--- src/rtl/rt_write_sequencer.sv ---
// rt_write_sequencer
//   Buffers the quadlets of a Firewire real-time block write (control word
//   plus one command per motor) and, once the packet is complete, replays
//   them onto the register write bus as one block write:
//   START, then SETUP/STROBE/HOLD per quad, then FINISH.
//   A packet that completes while a replay is in progress is dropped and
//   flagged in the sticky overrun bit.
//
//   Optional feature: define RT_WRITE_MASK_EN to replay only the quads
//   written since the last replay. Without it, every quad 0..NUM_MOTORS is
//   replayed on every packet, including stale or zero contents.
module rt_write_sequencer #(
  parameter int NUM_MOTORS = 4
) (
  input  logic        sysclk,
  input  logic        rst_n,
  input  logic        rt_wen,
  input  logic [3:0]  rt_waddr,
  input  logic [31:0] rt_wdata,
  input  logic        rt_done,
  input  logic        fw_busy,
  input  logic        ovr_clr,
  output logic        bw_write_en,
  output logic [7:0]  bw_reg_waddr,
  output logic [31:0] bw_reg_wdata,
  output logic        bw_reg_wen,
  output logic        bw_blk_wstart,
  output logic        bw_blk_wen,
  output logic        busy,
  output logic        overrun
);

  localparam int NQ = NUM_MOTORS + 1;

  localparam logic [2:0] ST_IDLE     = 3'd0;
  localparam logic [2:0] ST_WAIT_BUS = 3'd1;
  localparam logic [2:0] ST_START    = 3'd2;
  localparam logic [2:0] ST_SETUP    = 3'd3;
  localparam logic [2:0] ST_STROBE   = 3'd4;
  localparam logic [2:0] ST_HOLD     = 3'd5;
  localparam logic [2:0] ST_FINISH   = 3'd6;

  logic [2:0]          r_state;
  logic [3:0]          r_idx;       // quad currently on the bus
  logic [NQ-1:0]       r_replay;    // quads still to be replayed
  logic                r_overrun;

  logic                w_idle;
  logic                w_addr_ok;
  logic                w_rt_wr;
  logic [NQ-1:0]       w_wr_sel;    // one-hot buffer write select
  logic [NQ-1:0]       w_set;       // replay set as it would be captured now
  logic                w_set_any;
  logic                w_leave_idle;
  logic [NQ-1:0]       w_remaining; // replay set with the current quad retired
  logic [NQ-1:0]       w_scan;
  logic [3:0]          w_low_idx;
  logic [NQ-1:0][31:0] w_rd_terms;
  logic [31:0]         w_rdata;
  logic                w_seq_phase;

  assign w_idle       = (r_state == ST_IDLE);
  assign w_addr_ok    = (rt_waddr <= 4'(NUM_MOTORS));
  // Writes are only accepted while idle so the replayed data cannot change
  // underneath an active sequence.
  assign w_rt_wr      = w_idle & rt_wen & w_addr_ok;
  assign w_set_any    = |w_set;
  assign w_leave_idle = w_idle & rt_done & w_set_any;

  genvar gi;
  generate
    for (gi = 0; gi < NQ; gi++) begin : g_quad
      logic [31:0] r_quad;

      assign w_wr_sel[gi]   = w_rt_wr && (rt_waddr == 4'(gi));
      assign w_rd_terms[gi] = (r_idx == 4'(gi)) ? r_quad : 32'h0;

      // Hold one quadlet; cleared by reset so a later replay carries zeros
      always_ff @(posedge sysclk) begin
        if (!rst_n) begin
          r_quad <= '0;
        end else if (w_wr_sel[gi]) begin
          r_quad <= rt_wdata;
        end
      end
    end
  endgenerate

  // Read mux for the quad selected by r_idx
  always_comb begin
    w_rdata = '0;
    for (int i = 0; i < NQ; i++) begin
      w_rdata = w_rdata | w_rd_terms[i];
    end
  end

`ifdef RT_WRITE_MASK_EN
  logic [NQ-1:0] r_mask;

  // Track quads written since the last replay; a write coincident with
  // rt_done is folded into the captured set before the mask is cleared.
  always_ff @(posedge sysclk) begin
    if (!rst_n) begin
      r_mask <= '0;
    end else if (w_leave_idle) begin
      r_mask <= '0;
    end else begin
      r_mask <= r_mask | w_wr_sel;
    end
  end

  assign w_set = r_mask | w_wr_sel;
`else
  assign w_set = '1;
`endif

  // Lowest pending quad: from the full set at START, from the set minus the
  // finished quad at HOLD.
  assign w_remaining = r_replay & ~(NQ'(1) << r_idx);
  assign w_scan      = (r_state == ST_HOLD) ? w_remaining : r_replay;

  // Priority encoder, lowest index wins
  always_comb begin
    w_low_idx = '0;
    for (int i = NQ - 1; i >= 0; i--) begin
      if (w_scan[i]) begin
        w_low_idx = 4'(i);
      end
    end
  end

  // Sequencer: state, captured replay set and current quad index
  always_ff @(posedge sysclk) begin
    if (!rst_n) begin
      r_state  <= ST_IDLE;
      r_idx    <= '0;
      r_replay <= '0;
    end else begin
      case (r_state)
        ST_IDLE: begin
          if (w_leave_idle) begin
            r_replay <= w_set;
            r_state  <= fw_busy ? ST_WAIT_BUS : ST_START;
          end
        end
        ST_WAIT_BUS: begin
          if (!fw_busy) begin
            r_state <= ST_START;
          end
        end
        ST_START: begin
          r_idx   <= w_low_idx;
          r_state <= ST_SETUP;
        end
        ST_SETUP:  r_state <= ST_STROBE;
        ST_STROBE: r_state <= ST_HOLD;
        ST_HOLD: begin
          r_replay <= w_remaining;
          if (|w_remaining) begin
            r_idx   <= w_low_idx;
            r_state <= ST_SETUP;
          end else begin
            r_state <= ST_FINISH;
          end
        end
        ST_FINISH: r_state <= ST_IDLE;
        default:   r_state <= ST_IDLE;
      endcase
    end
  end

  // Sticky overrun: a packet completing mid-replay is lost; setting wins
  // over a simultaneous clear so no drop goes unreported.
  always_ff @(posedge sysclk) begin
    if (!rst_n) begin
      r_overrun <= 1'b0;
    end else if (rt_done && !w_idle) begin
      r_overrun <= 1'b1;
    end else if (ovr_clr) begin
      r_overrun <= 1'b0;
    end
  end

  assign w_seq_phase = (r_state == ST_SETUP) || (r_state == ST_STROBE) ||
                       (r_state == ST_HOLD);

  assign busy          = !w_idle;
  assign bw_write_en   = !w_idle && (r_state != ST_WAIT_BUS);
  assign bw_blk_wstart = (r_state == ST_START);
  assign bw_blk_wen    = (r_state == ST_FINISH);
  assign bw_reg_wen    = (r_state == ST_STROBE);
  // Quad 0 is the control register; motor k goes to channel k, DAC offset 1
  assign bw_reg_waddr  = !w_seq_phase   ? 8'h00 :
                         (r_idx == 4'd0) ? 8'h00 : {r_idx, 4'h1};
  assign bw_reg_wdata  = w_seq_phase ? w_rdata : 32'h0;
  assign overrun       = r_overrun;

endmodule

--- config.mk ---
export PLATFORM = asap7
export DESIGN_NAME = rt_write_sequencer
export DESIGN_NICKNAME = d
export VERILOG_FILES = /design/src/rtl/rt_write_sequencer.sv
export SDC_FILE = /design/constraint.sdc
export NUM_CORES = 1
export LEC_CHECK = 0
export BUFFER_PORTS_ARGS = -buffer_cell BUFx4_ASAP7_75t_R
export CORE_AREA = 1.2 1.2 20.8 21
export CORNER = TC
export CTS_BUF_LIST = BUFx8_ASAP7_75t_R
export DETAILED_ROUTE_END_ITERATION = 8
export DIE_AREA = 0 0 22 22.2
export PLACE_DENSITY = 0.47
export SLEW_MARGIN = 20
export SYNTH_ARGS = -nofsm -noshare
export SYNTH_HDL_FRONTEND = slang
export SYNTH_SLANG_ARGS = --single-unit
--- constraint.sdc ---
# times in ps, capacitances in fF
create_clock -name sysclk -period 932 [get_ports sysclk]
set_input_delay 186.4 -clock sysclk [delete_from_list [all_inputs] [get_ports sysclk]]
set_output_delay 186.4 -clock sysclk [all_outputs]
set_load 3 [all_outputs]
=== Word-level counts from Yosys, hierarchy flattened ===
Cells that the tools add are included.

* Bitwise logic cells: 9
* Multiply operators: 0
* Reductions and logical operators: 20
* Equal/unequal tests: 18
* Div/mod/pow operators: 0
* Order comparisons: 1
* Shift operators: 1
* $add $sub $neg: 0
* Muxes and demuxes: 25

{| class="wikitable"
|+ Operator list
! kind !! count
|-
| two-way mux 32 bit || 6
|-
| OR 32 bit || 4
|-
| two-way mux 4 bit || 5
|-
| one-hot mux 3 bit (6 select lines) || 1
|-
| equality test 4 x 2 -> 1 bit (second input constant) || 4
|-
| two-way mux 8 bit || 2
|-
| two-way mux 3 bit || 4
|-
| two-way mux 5 bit || 2
|-
| one-hot mux 5 bit (2 select lines) || 1
|-
| equality test 3 bit (second input constant) || 3
|-
| equality test 4 x 1 -> 1 bit (second input constant) || 2
|-
| equality test 4 x 3 -> 1 bit (second input constant) || 2
|-
| logical NOT 4 bit || 2
|-
| one-hot mux 4 bit (2 select lines) || 1
|-
| logical AND 1 bit || 7
|-
| equality test 3 x 2 -> 1 bit (second input constant) || 2
|-
| AND reduction 2 bit || 3
|-
| nonzero test 2 bit || 3
|-
| bitwise AND 5 bit || 1
|-
| NOT 5 bit || 1
|-
| OR reduction 5 bit || 1
|-
| left shift 1 x 4 -> 5 bit (first input constant) || 1
|-
| <= comparator 4 x 3 -> 1 bit (second input constant) || 1
|-
| inequality test 2 bit (second input constant) || 2
|-
| other kinds (9) || 13
|}

* Bits in latches: 0
* Bits in read-only memories: 0
* Memories: 0
* Output and inout port bits: 46
* Flip-flop bits (word level): 173
* Logic and storage cells: 83
* RAM bits: 0
* Input bits: 42

=== Longest topological paths before layout ===
Gate-level depths: netlist of run 1.

* Word-level depth: 11
* Depth in mapped cells: 10
* Depth with buffers taken out: 6

=== Worst setup path before layout of run 1 ===
Ideal clock, no wire load.

* Path kind: register -> output
* Start point: register r_idx[0]
* End point: output bw_reg_wdata[17]
* Arrival time: 255.6 ps
* Cell stages (with the launch flop): 7
* Buffers on the path: 2
* Setup slack: 490.0 ps
* Required time: 745.6 ps
* Cell sequence: DFFHQNx1 -> INVx1 -> BUFx2 -> BUFx2 -> NAND2x1 -> AO32x1 -> OA21x2

* Word-level cells in the longest chain between the ends: 7
* Elaborated cells on any way between the ends: 15
* Those cells by class: eq/ne: 4; mux: 6; bitwise: 4; reduce/logical: 1

{| class="wikitable"
|+ RTL lines
! what !! RTL line !! RTL
|-
| start: declaration || 44 || <nowiki>logic [3:0] r_idx;</nowiki>
|-
| start signal: assignment || 152 || <nowiki>r_idx <= w_low_idx;</nowiki>
|-
| start signal: assignment || 160 || <nowiki>r_idx <= w_low_idx;</nowiki>
|-
| equality test 4 x 1 -> 1 bit / logical NOT 4 bit (equally long branches) || 76 || <nowiki>assign w_rd_terms[gi] = (r_idx == 4'(gi)) ? r_quad : 32'h0;</nowiki>
|-
| two-way mux 32 bit || 76 ||
|-
| OR 32 bit (3 in a row) || 93 || <nowiki>w_rdata = w_rdata | w_rd_terms[i];</nowiki>
|-
| OR 32 bit (*) || 93 ||
|-
| two-way mux 32 bit (*) || 195 || <nowiki>assign bw_reg_wdata = w_seq_phase ? w_rdata : 32'h0;</nowiki>
|-
| end: declaration || 25 || <nowiki>output logic [31:0] bw_reg_wdata,</nowiki>
|}

Mark *: on every way between the ends. The rest lies on a longest branch, timed or not.

=== Final worst setup path of run 1 ===
* Start point: register r_idx[2]
* End point: output bw_reg_wdata[18]

The elaborated chain is that of the path after synthesis.

==> impl_metrics.py, run 1 <==
metrics = {
    "worst_setup_path": {
        "cp_num_buf_inv": 3,
        "critPathMaxFanout": 18,
        "critPathKind": "register to output pin",
        "end_kind": "output pin",
        "critPathSlowestCell": "OR3x1",
        "path_cells": "INVx1, OR3x1, BUFx3, OAI22x1, OA21x2, BUFx4",
        "arrival_ps": 511,
        "required_ps": 746,
        "path_delay_family": "buffers and inverters",
        "critical-path-max-stage-delay_ps": 118,
        "cp-start-kind": "register",
    },
    "cells_and_area": {
        "multi_input_area_um2": 58.5,
        "nNetsFinal": 943,
        "fillers": 1814,
        "antenna_cells": 0,
        "regArea_um2": 50.2,
        "area_growth_pct": 7.06,
        "drive_gt1_share_pct": 39.6,
    },
    "clocking": {
        "cts_tree": "built",
        "clockBufferDepth": 2,
        "clock_latency_ps": 65,
        "htreeDepth": 4,
        "cts-root-buf": "BUFx8",
        "clkTransAtPathRegs_ps": 18,
        "cts_resized": 0,
        "cts_buffers": 17,
        "postCtsHoldBufs": 0,
        "cts_sinks": 172,
        "postCtsSetupRepairBufs": 0,
    },
    "sta": {
        "rsz0062_at_grt": "no",
        "fmax_mhz": 1430,
        "final.setup.tns_ps": 0,
        "finalHoldViolations": 0,
        "slew_violations": 0,
        "worst_clock_skew_ps": 4.58,
        "worstMarginPinSlew_ps": 239,
        "slew_headroom_pct": 25.2,
        "finalCritPeriodShare_pct": 74.8,
        "fin_hold_ws_ps": 79.6,
        "period_minus_slack_ps": 697,
        "setup_viol": 0,
    },
    "power_and_ir_drop": {
        "ir_worst_vdd_uv": 1180,
        "leakagePower_nw": 127,
        "powerDensity_nw_per_um2": 3440,
    },
    "synthesis": {
        "postSynthAreaPerCell_um2": 0.139,
        "async_reset_ff_share_pct": 0,
        "synth.top_cell.area_share_pct": 41.6,
        "ys_ff_latch": 172,
        "synth_most_common_cell": "NAND2x1",
        "synthTopCellsByCount": "NAND2x1, DFFHQNx1, OA211x2, BUFx2, INVx1",
        "synth_top_area_cell": "DFFHQNx1",
        "synth_warnings": 1,
        "synth_area_leaders": "DFFHQNx1, OA211x2, NAND2x1",
        "ys_types": 32,
        "syn_area_um2": 121,
        "yosysSeqAreaShare_pct": 41.6,
        "postSynthCellCount": 869,
        "synth_ff_type": "DFFHQNx1",
    },
    "place": {
        "port-buffer-count": 83,
        "gp_congestion": 0.516,
        "dpl.hpwl_mm": 1.72,
    },
    "grt": {
        "grt_use_m4_pct": 2.17,
        "grt_util_m2_pct": 17.6,
        "grt_max_degree": 113,
        "top_usage_layer": "M2",
        "grt_pass1_vias": 7399,
        "use_m3_pct": 13.8,
        "track_usage_pct": 7.20,
        "grt_pass1_wl_mm": 4.36,
        "gr-total-overflow": 0,
    },
    "worst_hold_path": {
        "worstHoldPathType": "register to register",
    },
    "die": {
        "die_h_um": 22.2,
        "die_w_um": 22,
        "start_util_pct": 31.8,
        "num_rows": 72,
        "io_pins": 88,
        "die-area_um2": 488,
        "core_um2": 380,
    },
    "drt": {
        "drt_iter0_markers": 173,
        "wl_m4_um": 176,
        "m2_length_mm": 1.31,
        "wl_per_cell_um": 2.77,
        "vias": 8380,
        "avgViaCountPerCell": 7.93,
        "first_pass_iters": 4,
        "postRouteAntennaNets": 0,
        "drcViolationCount": 0,
        "routed_wl_mm": 2.93,
        "wl_m3_mm": 1.37,
    },
    "status": {
        "outcome": "complete, no violations",
    },
    "run": {
        "max-cap-violations": 0,
    },
}
[registers in the layout, summed over array words and instances, names as in the netlist]
name	cells
g_quad.r_quad	160
overrun	1
r_idx	3
r_replay	5
r_state	3
[kinds of logic (layout without fill, tap and decap cells)]
family | Yosys count | count (layout) | synth area share [%]
AO/OA/AOI/OAI | 288 | 288 | 28.2
AND/OR/NAND/NOR | 277 | 277 | 20.2
flip-flops | 172 | 172 | 41.6
buffers and inverters | 131 | 172 | 9.93
other | 1 | 4 | 0.0362
[cell usage in the layout, fill, tap and decap left out]
| cell | Yosys | layout |
|---|---|---|
| AO21x1 | 13 | 13 |
| OR2x2 | 1 | 1 |
| AO32x1 | 30 | 30 |
| AND5x1 | 1 | 1 |
| OAI22x1 | 25 | 25 |
| INVx1 | 41 | 42 |
| OA211x2 | 163 | 163 |
| AND4x1 | 3 | 3 |
| BUFx4 | 0 | 83 |
| AOI21x1 | 3 | 3 |
| NAND2x1 | 215 | 215 |
| INVx3 | 1 | 4 |
| INVx4 | 1 | 5 |
| AND4x2 | 1 | 1 |
| INVx6 | 0 | 1 |
| BUFx6f | 18 | 2 |
| OA222x2 | 6 | 6 |
| AO221x1 | 1 | 1 |
| INVx2 | 1 | 3 |
| BUFx3 | 0 | 12 |
| OA21x2 | 38 | 38 |
| BUFx8 | 0 | 20 |
| AND2x2 | 13 | 13 |
| OA22x2 | 7 | 7 |
| OR4x2 | 2 | 2 |
| TIELOx1 | 1 | 4 |
| AND3x1 | 14 | 14 |
| OA31x2 | 1 | 1 |
| DFFHQNx1 | 172 | 172 |
| OR3x1 | 14 | 14 |
| AO22x1 | 1 | 1 |
| OR4x1 | 1 | 1 |
| NOR2x1 | 12 | 12 |
[worst min-delay path: cells and delay by family (launching register included)]
family,cells,cell delay [ps]
flip-flops,1,57
AO/OA/AOI/OAI,2,36
[final timing paths]
kind | cells after the start | endpoint | start | slack (ps)
max | 6 | bw_reg_wdata[18] | r_idx[2]$_SDFFE_PN0P_ | 235
min | 2 | r_replay[4]$_SDFFE_PN0P_ | r_replay[4]$_SDFFE_PN0P_ | 80
max reg2reg | 7 | g_quad[3].r_quad[5]$_SDFFE_PN0P_ | r_state[1]$_SDFFE_PN0P_ | 501
min reg2reg | 2 | r_replay[4]$_SDFFE_PN0P_ | r_replay[4]$_SDFFE_PN0P_ | 80
[area by class of cell]
class | count | area share [%]
clock buffer | 20 | 2.71
clock inverter | 11 | 0.655
inverter | 44 | 1.56
multi-input combinational | 565 | 45.3
sequential | 172 | 38.8
tap | 144 | 3.25
tie | 4 | 0.135
timing repair buffer | 97 | 7.60
[per-stage QoR]
stage          utilization [%]  instance area (um^2)  setup WS (ps)  power, mW  std cells
2_1_floorplan                -                   121            490      0.282        872
3_3_place_gp              32.8                   125            319      0.293       1024
3_5_place_dp              32.9                   125            312      0.293       1026
4_1_cts                   34.0                   129            238      0.448       1057
5_1_grt                   34.0                   129            213      0.456       1057
6_report                  34.0                   129            235      0.445       1057
[where the power goes]
part | switching (mW) | total (mW) | internal, mW
Combinational | 0.0290 | 0.0522 | 0.0231
Sequential | 0.00546 | 0.232 | 0.227
Clock | 0.0827 | 0.160 | 0.0772
[routing by layer]
| metal | vias up | part of all wire [%] |
|---|---|---|
| M1 | 3155 | - |
| M3 | 374 | 47 |
| M4 | 68 | 6.0 |
| M7 | - | 0 |
| M2 | 4783 | 45 |
| M5 | 0 | 2.6 |
| M6 | 0 | 0 |
(Power assumes the default switching activity.)
==> run 2, diff against run 1 <==
--- a/config.mk
+++ b/config.mk
@@ -11,7 +11,7 @@
 export CTS_BUF_LIST = BUFx8_ASAP7_75t_R
 export DETAILED_ROUTE_END_ITERATION = 8
 export DIE_AREA = 0 0 22 22.2
-export PLACE_DENSITY = 0.47
+export PLACE_DENSITY = 0.49
 export SLEW_MARGIN = 20
 export SYNTH_ARGS = -nofsm -noshare
 export SYNTH_HDL_FRONTEND = slang
==> constraint.sdc (replaced) <==
# times in ps, capacitances in fF
create_clock -name sysclk -period 580 [get_ports sysclk]
set_input_delay 116 -clock sysclk [delete_from_list [all_inputs] [get_ports sysclk]]
set_output_delay 116 -clock sysclk [all_outputs]
set_load 3 [all_outputs]
==> run 2 against run 1 <==
Against the previous run:
- via count up 0.11%
- wire length about the same
- setup slack worse by 210 ps
- clock-buffer cell count down 2
- flip-flop and latch count unchanged
- sequential power up 61%
- utilization up 0.054 points
- non-clock buffer count up 1
- global-route usage about the same
- power up 60%
- largest cell class unchanged
==> impl_metrics.py, run 2 (synthesized netlist as in run 1, its figures left out) <==
metrics = {
    "status": {
        "outcome": "complete, no violations",
    },
    "sta": {
        "final.setup.tns_ps": 0,
        "rsz0062_at_grt": "no",
        "finalHoldViolations": 0,
        "slew_violations": 0,
        "setup_viol": 0,
        "fmax_mhz": 1810,
        "finalCritPeriodShare_pct": 95.0,
        "worst_clock_skew_ps": 4.40,
        "period_minus_slack_ps": 551,
        "slew_headroom_pct": 22.1,
        "worstMarginPinSlew_ps": 249,
        "layout_setup_ws_ps": 28.8,
    },
    "cells_and_area": {
        "layoutNonFillerInstCount": 1059,
        "final_common_cell": "NAND2x1",
        "nNetsFinal": 944,
        "fillers": 1796,
        "largest_reg_flops": 160,
        "drive_gt1_share_pct": 39.9,
        "layout_common_cells": "NAND2x1, DFFHQNx1, OA211x2, BUFx4, INVx1",
        "top_regs": "g_quad.r_quad: 160 flops, r_replay: 5 flops",
        "area_growth_pct": 7.22,
        "antenna_cells": 0,
        "regMostFlops": "g_quad.r_quad",
    },
    "grt": {
        "grt_max_degree": 110,
        "grt_pass1_vias": 7552,
        "track_usage_pct": 7.21,
        "grt_pass1_wl_mm": 4.36,
        "gr-total-overflow": 0,
    },
    "die": {
        "io_pins": 88,
        "core_um2": 380,
        "die_w_um": 22,
        "die_h_um": 22.2,
        "die-area_um2": 488,
        "start_util_pct": 31.8,
        "num_rows": 72,
    },
    "clocking": {
        "cts_sinks": 172,
        "cts-root-buf": "BUFx8",
        "htreeDepth": 4,
        "clkTransAtPathRegs_ps": 19,
        "cts_tree": "built",
        "cts_buffers": 17,
        "clock_latency_ps": 65,
        "clockBufferDepth": 2,
    },
    "drt": {
        "routed_wl_mm": 2.93,
        "vias": 8389,
        "drt_iter0_markers": 150,
        "postRouteAntennaNets": 0,
        "drcViolationCount": 0,
        "wl_per_cell_um": 2.77,
        "first_pass_iters": 4,
        "avgViaCountPerCell": 7.92,
    },
    "worst_setup_path": {
        "path_delay_family": "buffers and inverters",
        "arrival_ps": 435,
        "critPathSlowestCell": "DFFHQNx1",
        "rrSetupSlack_ps": 142,
        "critical-path-max-stage-delay_ps": 88,
        "cp-start-kind": "register",
        "critPathMaxFanout": 31,
        "cp_num_buf_inv": 3,
        "critPathKind": "register to output pin",
        "r2r-end": "g_quad[2].r_quad[13]$_SDFFE_PN0P_",
        "rr_worst_depth": 7,
        "cp.depth": 6,
        "end_kind": "output pin",
        "r2r-start": "r_state[1]$_SDFFE_PN0P_",
        "path_cells": "INVx1, OR3x1, BUFx3, OA222x2, NOR2x1, BUFx4",
        "required_ps": 464,
    },
    "power_and_ir_drop": {
        "leakagePower_nw": 127,
        "power_uw": 713,
        "powerDensity_nw_per_um2": 5510,
        "ir_worst_vdd_uv": 2290,
    },
    "worst_hold_path": {
        "min_from": "r_replay[4]$_SDFFE_PN0P_",
        "worstHoldPathType": "register to register",
        "min_to": "r_replay[4]$_SDFFE_PN0P_",
        "hold_depth": 2,
    },
    "place": {
        "dpl.hpwl_mm": 1.74,
        "gp_congestion": 0.522,
        "dp_slack_ps": 91.3,
        "dp_cells": 1027,
        "port-buffer-count": 83,
    },
    "run": {
        "max-cap-violations": 0,
    },
}
## run 2: layout make-up
cell class                 instances  area [um^2]  area share [%]
clock buffer                      18         3.15            2.43
inverter                          44         2.01            1.55
tap                              144         4.20            3.25
sequential                       172         50.2            38.8
multi-input combinational        565         58.5            45.2
clock inverter                    14         1.18           0.913
tie                                4        0.175           0.135
timing repair buffer              98         10.0            7.74
## run 2: worst max-delay path by stage
stage                          start               end  slack [ps]
2_1_floorplan  r_idx[0]$_SDFFE_PN0P_  bw_reg_wdata[17]         208
3_3_place_gp   r_idx[2]$_SDFFE_PN0P_   bw_reg_wdata[7]          91
3_5_place_dp   r_idx[2]$_SDFFE_PN0P_  bw_reg_wdata[26]          91
4_1_cts        r_idx[2]$_SDFFE_PN0P_  bw_reg_wdata[26]          18
5_1_grt        r_idx[2]$_SDFFE_PN0P_  bw_reg_wdata[10]           7
6_report       r_idx[2]$_SDFFE_PN0P_  bw_reg_wdata[10]          29
## run 2: per-layer routing
| metal | up-vias | routed length [um] | part of all wire [%] | GRT usage (%) |
|---|---|---|---|---|
| M7 | - | 0 | 0 | 0 |
| M6 | 0 | 0 | 0 | 0 |
| M5 | 0 | 91 | 3.1 | 1.78 |
| M4 | 68 | 179 | 6.1 | 1.99 |
| M3 | 406 | 1360 | 46 | 13.9 |
| M2 | 4757 | 1300 | 44 | 17.5 |
| M1 | 3158 | - | - | - |
## run 2: worst register-to-register path, stage delays in order (launching register included)
cell and delay (ps):
DFFHQNx1 90, INVx2 29, OR3x1 44, OR4x2 54, OR3x1 78, BUFx6f 63
NAND2x1 37, OA211x2 29
## run 2: through the flow
stage	instance area, um^2	utilization (%)	hold slack (ps)
finish	129	34.1	81.4
floorplan	121	-	74.7
detailed placement	125	32.9	80.5
global placement	125	32.9	81.7
global route	129	34.1	83.7
CTS	129	34.0	81.5
## run 2: where the power goes
group / switching (mW) / internal, mW / leakage, nW / total [mW]
Combinational: 0.0462 / 0.0370 / 83.8 / 0.0833
Clock: 0.140 / 0.116 / 5.65 / 0.256
Sequential: 0.00887 / 0.364 / 37.8 / 0.373
## run 2: timing repair
item	CTS	global route
resized for setup	0	1
hold buffers	0	0
setup endpoints to repair	0	1
setup buffers	0	0
==> run 3, diff against run 2 <==
--- a/config.mk
+++ b/config.mk
@@ -6,11 +6,11 @@
 export NUM_CORES = 1
 export LEC_CHECK = 0
 export BUFFER_PORTS_ARGS = -buffer_cell BUFx4_ASAP7_75t_R
-export CORE_AREA = 1.2 1.2 20.8 21
+export CORE_AREA = 1.2 1.2 15.1 29
 export CORNER = TC
 export CTS_BUF_LIST = BUFx8_ASAP7_75t_R
 export DETAILED_ROUTE_END_ITERATION = 8
-export DIE_AREA = 0 0 22 22.2
+export DIE_AREA = 0 0 16.3 30.2
 export PLACE_DENSITY = 0.49
 export SLEW_MARGIN = 20
 export SYNTH_ARGS = -nofsm -noshare
==> run 3 against run 2 <==
Against the previous run:
- sequential power about the same
- utilization increased by 0.56 points
- critical path depth decreased by 1
- critical path type unchanged
- clock-buffer cell count increased by 4
- hold slack got worse by 1.8 ps
- critical endpoint is now bw_reg_wdata[12]
==> impl_metrics.py, run 3 (synthesized netlist as in run 1, its figures left out) <==
metrics = {
    "sta": {
        "slew_headroom_pct": 35.5,
        "period_minus_slack_ps": 509,
        "finalHoldViolations": 0,
        "worstMarginPinSlew_ps": 206,
        "fmax_mhz": 1960,
        "final.setup.tns_ps": 0,
        "finalCritPeriodShare_pct": 87.8,
        "setup_viol": 0,
        "worst_clock_skew_ps": 4.94,
        "slew_violations": 0,
        "rsz0062_at_grt": "no",
    },
    "place": {
        "port-buffer-count": 83,
        "dpl.hpwl_mm": 1.99,
        "gp_congestion": 0.548,
    },
    "cells_and_area": {
        "layout_common_cells": "NAND2x1, DFFHQNx1, OA211x2, BUFx4, INVx1",
        "drive_gt1_share_pct": 39.8,
        "nNetsFinal": 949,
        "antenna_cells": 0,
        "regMostFlops": "g_quad.r_quad",
        "final_common_cell": "NAND2x1",
        "fillers": 1810,
        "largest_reg_flops": 160,
        "finish.utilization_pct": 34.6,
        "area_growth_pct": 9.18,
        "top_regs": "g_quad.r_quad: 160 flops, r_replay: 5 flops",
    },
    "clocking": {
        "cts_buffers": 17,
        "cts_sinks": 172,
        "clockBufferDepth": 2,
        "postCtsHoldBufs": 0,
        "postCtsSetupRepairBufs": 0,
        "htreeDepth": 4,
        "cts-root-buf": "BUFx8",
        "cts_tree": "built",
        "cts_resized": 0,
        "clkTransAtPathRegs_ps": 17,
        "clock_latency_ps": 67,
    },
    "grt": {
        "gr-total-overflow": 0,
        "grt_pass1_wl_mm": 4.50,
        "track_usage_pct": 7.55,
        "grt_max_degree": 108,
        "grt_use_m4_pct": 2.24,
        "top_usage_layer": "M3",
        "use_m3_pct": 16.6,
        "grt_pass1_vias": 7487,
        "grt_util_m2_pct": 15.9,
    },
    "power_and_ir_drop": {
        "leakagePower_nw": 129,
        "ir_worst_vdd_uv": 1800,
        "powerDensity_nw_per_um2": 5460,
    },
    "die": {
        "io_pins": 88,
        "die_w_um": 16.3,
        "die-area_um2": 492,
        "core_um2": 381,
        "die_h_um": 30.2,
        "start_util_pct": 31.7,
        "num_rows": 102,
    },
    "worst_setup_path": {
        "critPathSlowestCell": "OR3x1",
        "cp-start-kind": "register",
        "required_ps": 464,
        "path_delay_family": "simple AND/OR/NAND/NOR gates",
        "rr_worst_depth": 7,
        "cp_num_buf_inv": 2,
        "end_kind": "output pin",
        "path_cells": "INVx1, OR3x1, OAI22x1, OA21x2, BUFx4",
        "arrival_ps": 393,
        "critical-path-max-stage-delay_ps": 116,
        "critPathMaxFanout": 16,
        "r2r-start": "r_state[1]$_SDFFE_PN0P_",
        "critPathKind": "register to output pin",
        "r2r-end": "g_quad[0].r_quad[8]$_SDFFE_PN0P_",
        "rrSetupSlack_ps": 127,
    },
    "drt": {
        "wl_m4_um": 183,
        "wl_m3_mm": 1.65,
        "wl_per_cell_um": 2.75,
        "postRouteAntennaNets": 0,
        "vias": 8472,
        "drcViolationCount": 0,
        "avgViaCountPerCell": 7.54,
        "m2_length_mm": 1.21,
        "drt_iter0_markers": 246,
        "routed_wl_mm": 3.09,
        "first_pass_iters": 3,
    },
    "worst_hold_path": {
        "min_to": "r_replay[4]$_SDFFE_PN0P_",
        "min_from": "r_replay[4]$_SDFFE_PN0P_",
        "worstHoldPathType": "register to register",
        "hold_depth": 2,
    },
    "status": {
        "outcome": "complete, no violations",
    },
    "run": {
        "max-cap-violations": 0,
    },
}
-- run 3: layout make-up --
class                   count  area [um^2]  share of cell area [%]
clock buffers              22         3.85                    2.92
clock inverters            10        0.598                   0.454
inverters                  44         2.01                    1.53
multi-input cells         565         58.5                    44.4
flip-flops and latches    172         50.2                    38.1
well taps                 204         5.95                    4.51
tie cells                   4        0.175                   0.133
repair buffers            103         10.5                    7.98
-- run 3: tightest hold or removal path: stages (launching register included) --
cell	delay, ps
DFFHQNx1	56
AOI21x1	13
OA21x2	24
-- run 3: where the power goes --
part / switching, mW / leakage (nW) / internal [mW] / total (mW)
clock network: 0.127 / 5.79 / 0.133 / 0.260
registers: 0.00932 / 37.9 / 0.365 / 0.375
logic: 0.0473 / 84.9 / 0.0374 / 0.0848
-- run 3: how the worst max path moves through the flow --
| stage | end | slack [ps] | startpoint | depth (start not counted) |
|---|---|---|---|---|
| floorplan | bw_reg_wdata[17] | 208 | r_idx[0]$_SDFFE_PN0P_ | 6 |
| global placement | g_quad[1].r_quad[4]$_SDFFE_PN0P_ | 133 | r_state[1]$_SDFFE_PN0P_ | 7 |
| CTS | bw_reg_wdata[27] | 63 | r_idx[1]$_SDFFE_PN0P_ | 5 |
| detailed placement | g_quad[1].r_quad[8]$_SDFFE_PN0P_ | 131 | r_state[1]$_SDFFE_PN0P_ | 7 |
| finish | bw_reg_wdata[12] | 71 | r_idx[1]$_SDFFE_PN0P_ | 5 |
| global route | bw_reg_wdata[4] | 45 | r_idx[1]$_SDFFE_PN0P_ | 5 |
-- run 3: per-layer routing --
layer | vias up | share of wire (%)
M4 | 42 | 5.9
M3 | 347 | 53
M2 | 4915 | 39
M1 | 3168 | -
M6 | 0 | 0
M7 | - | 0
M5 | 0 | 1.6
-- run 3: per-stage QoR --
stage | power, mW | instances | area, um^2 | setup WS (ps) | hold WS (ps)
2_1_floorplan | 0.454 | 872 | 121 | 208 | 74.7
3_3_place_gp | 0.473 | 1092 | 127 | 133 | 79.4
3_5_place_dp | 0.473 | 1092 | 127 | 131 | 79.7
4_1_cts | 0.724 | 1124 | 132 | 62.7 | 79.9
5_1_grt | 0.738 | 1124 | 132 | 45.3 | 82.4
6_report | 0.719 | 1124 | 132 | 71.0 | 79.6
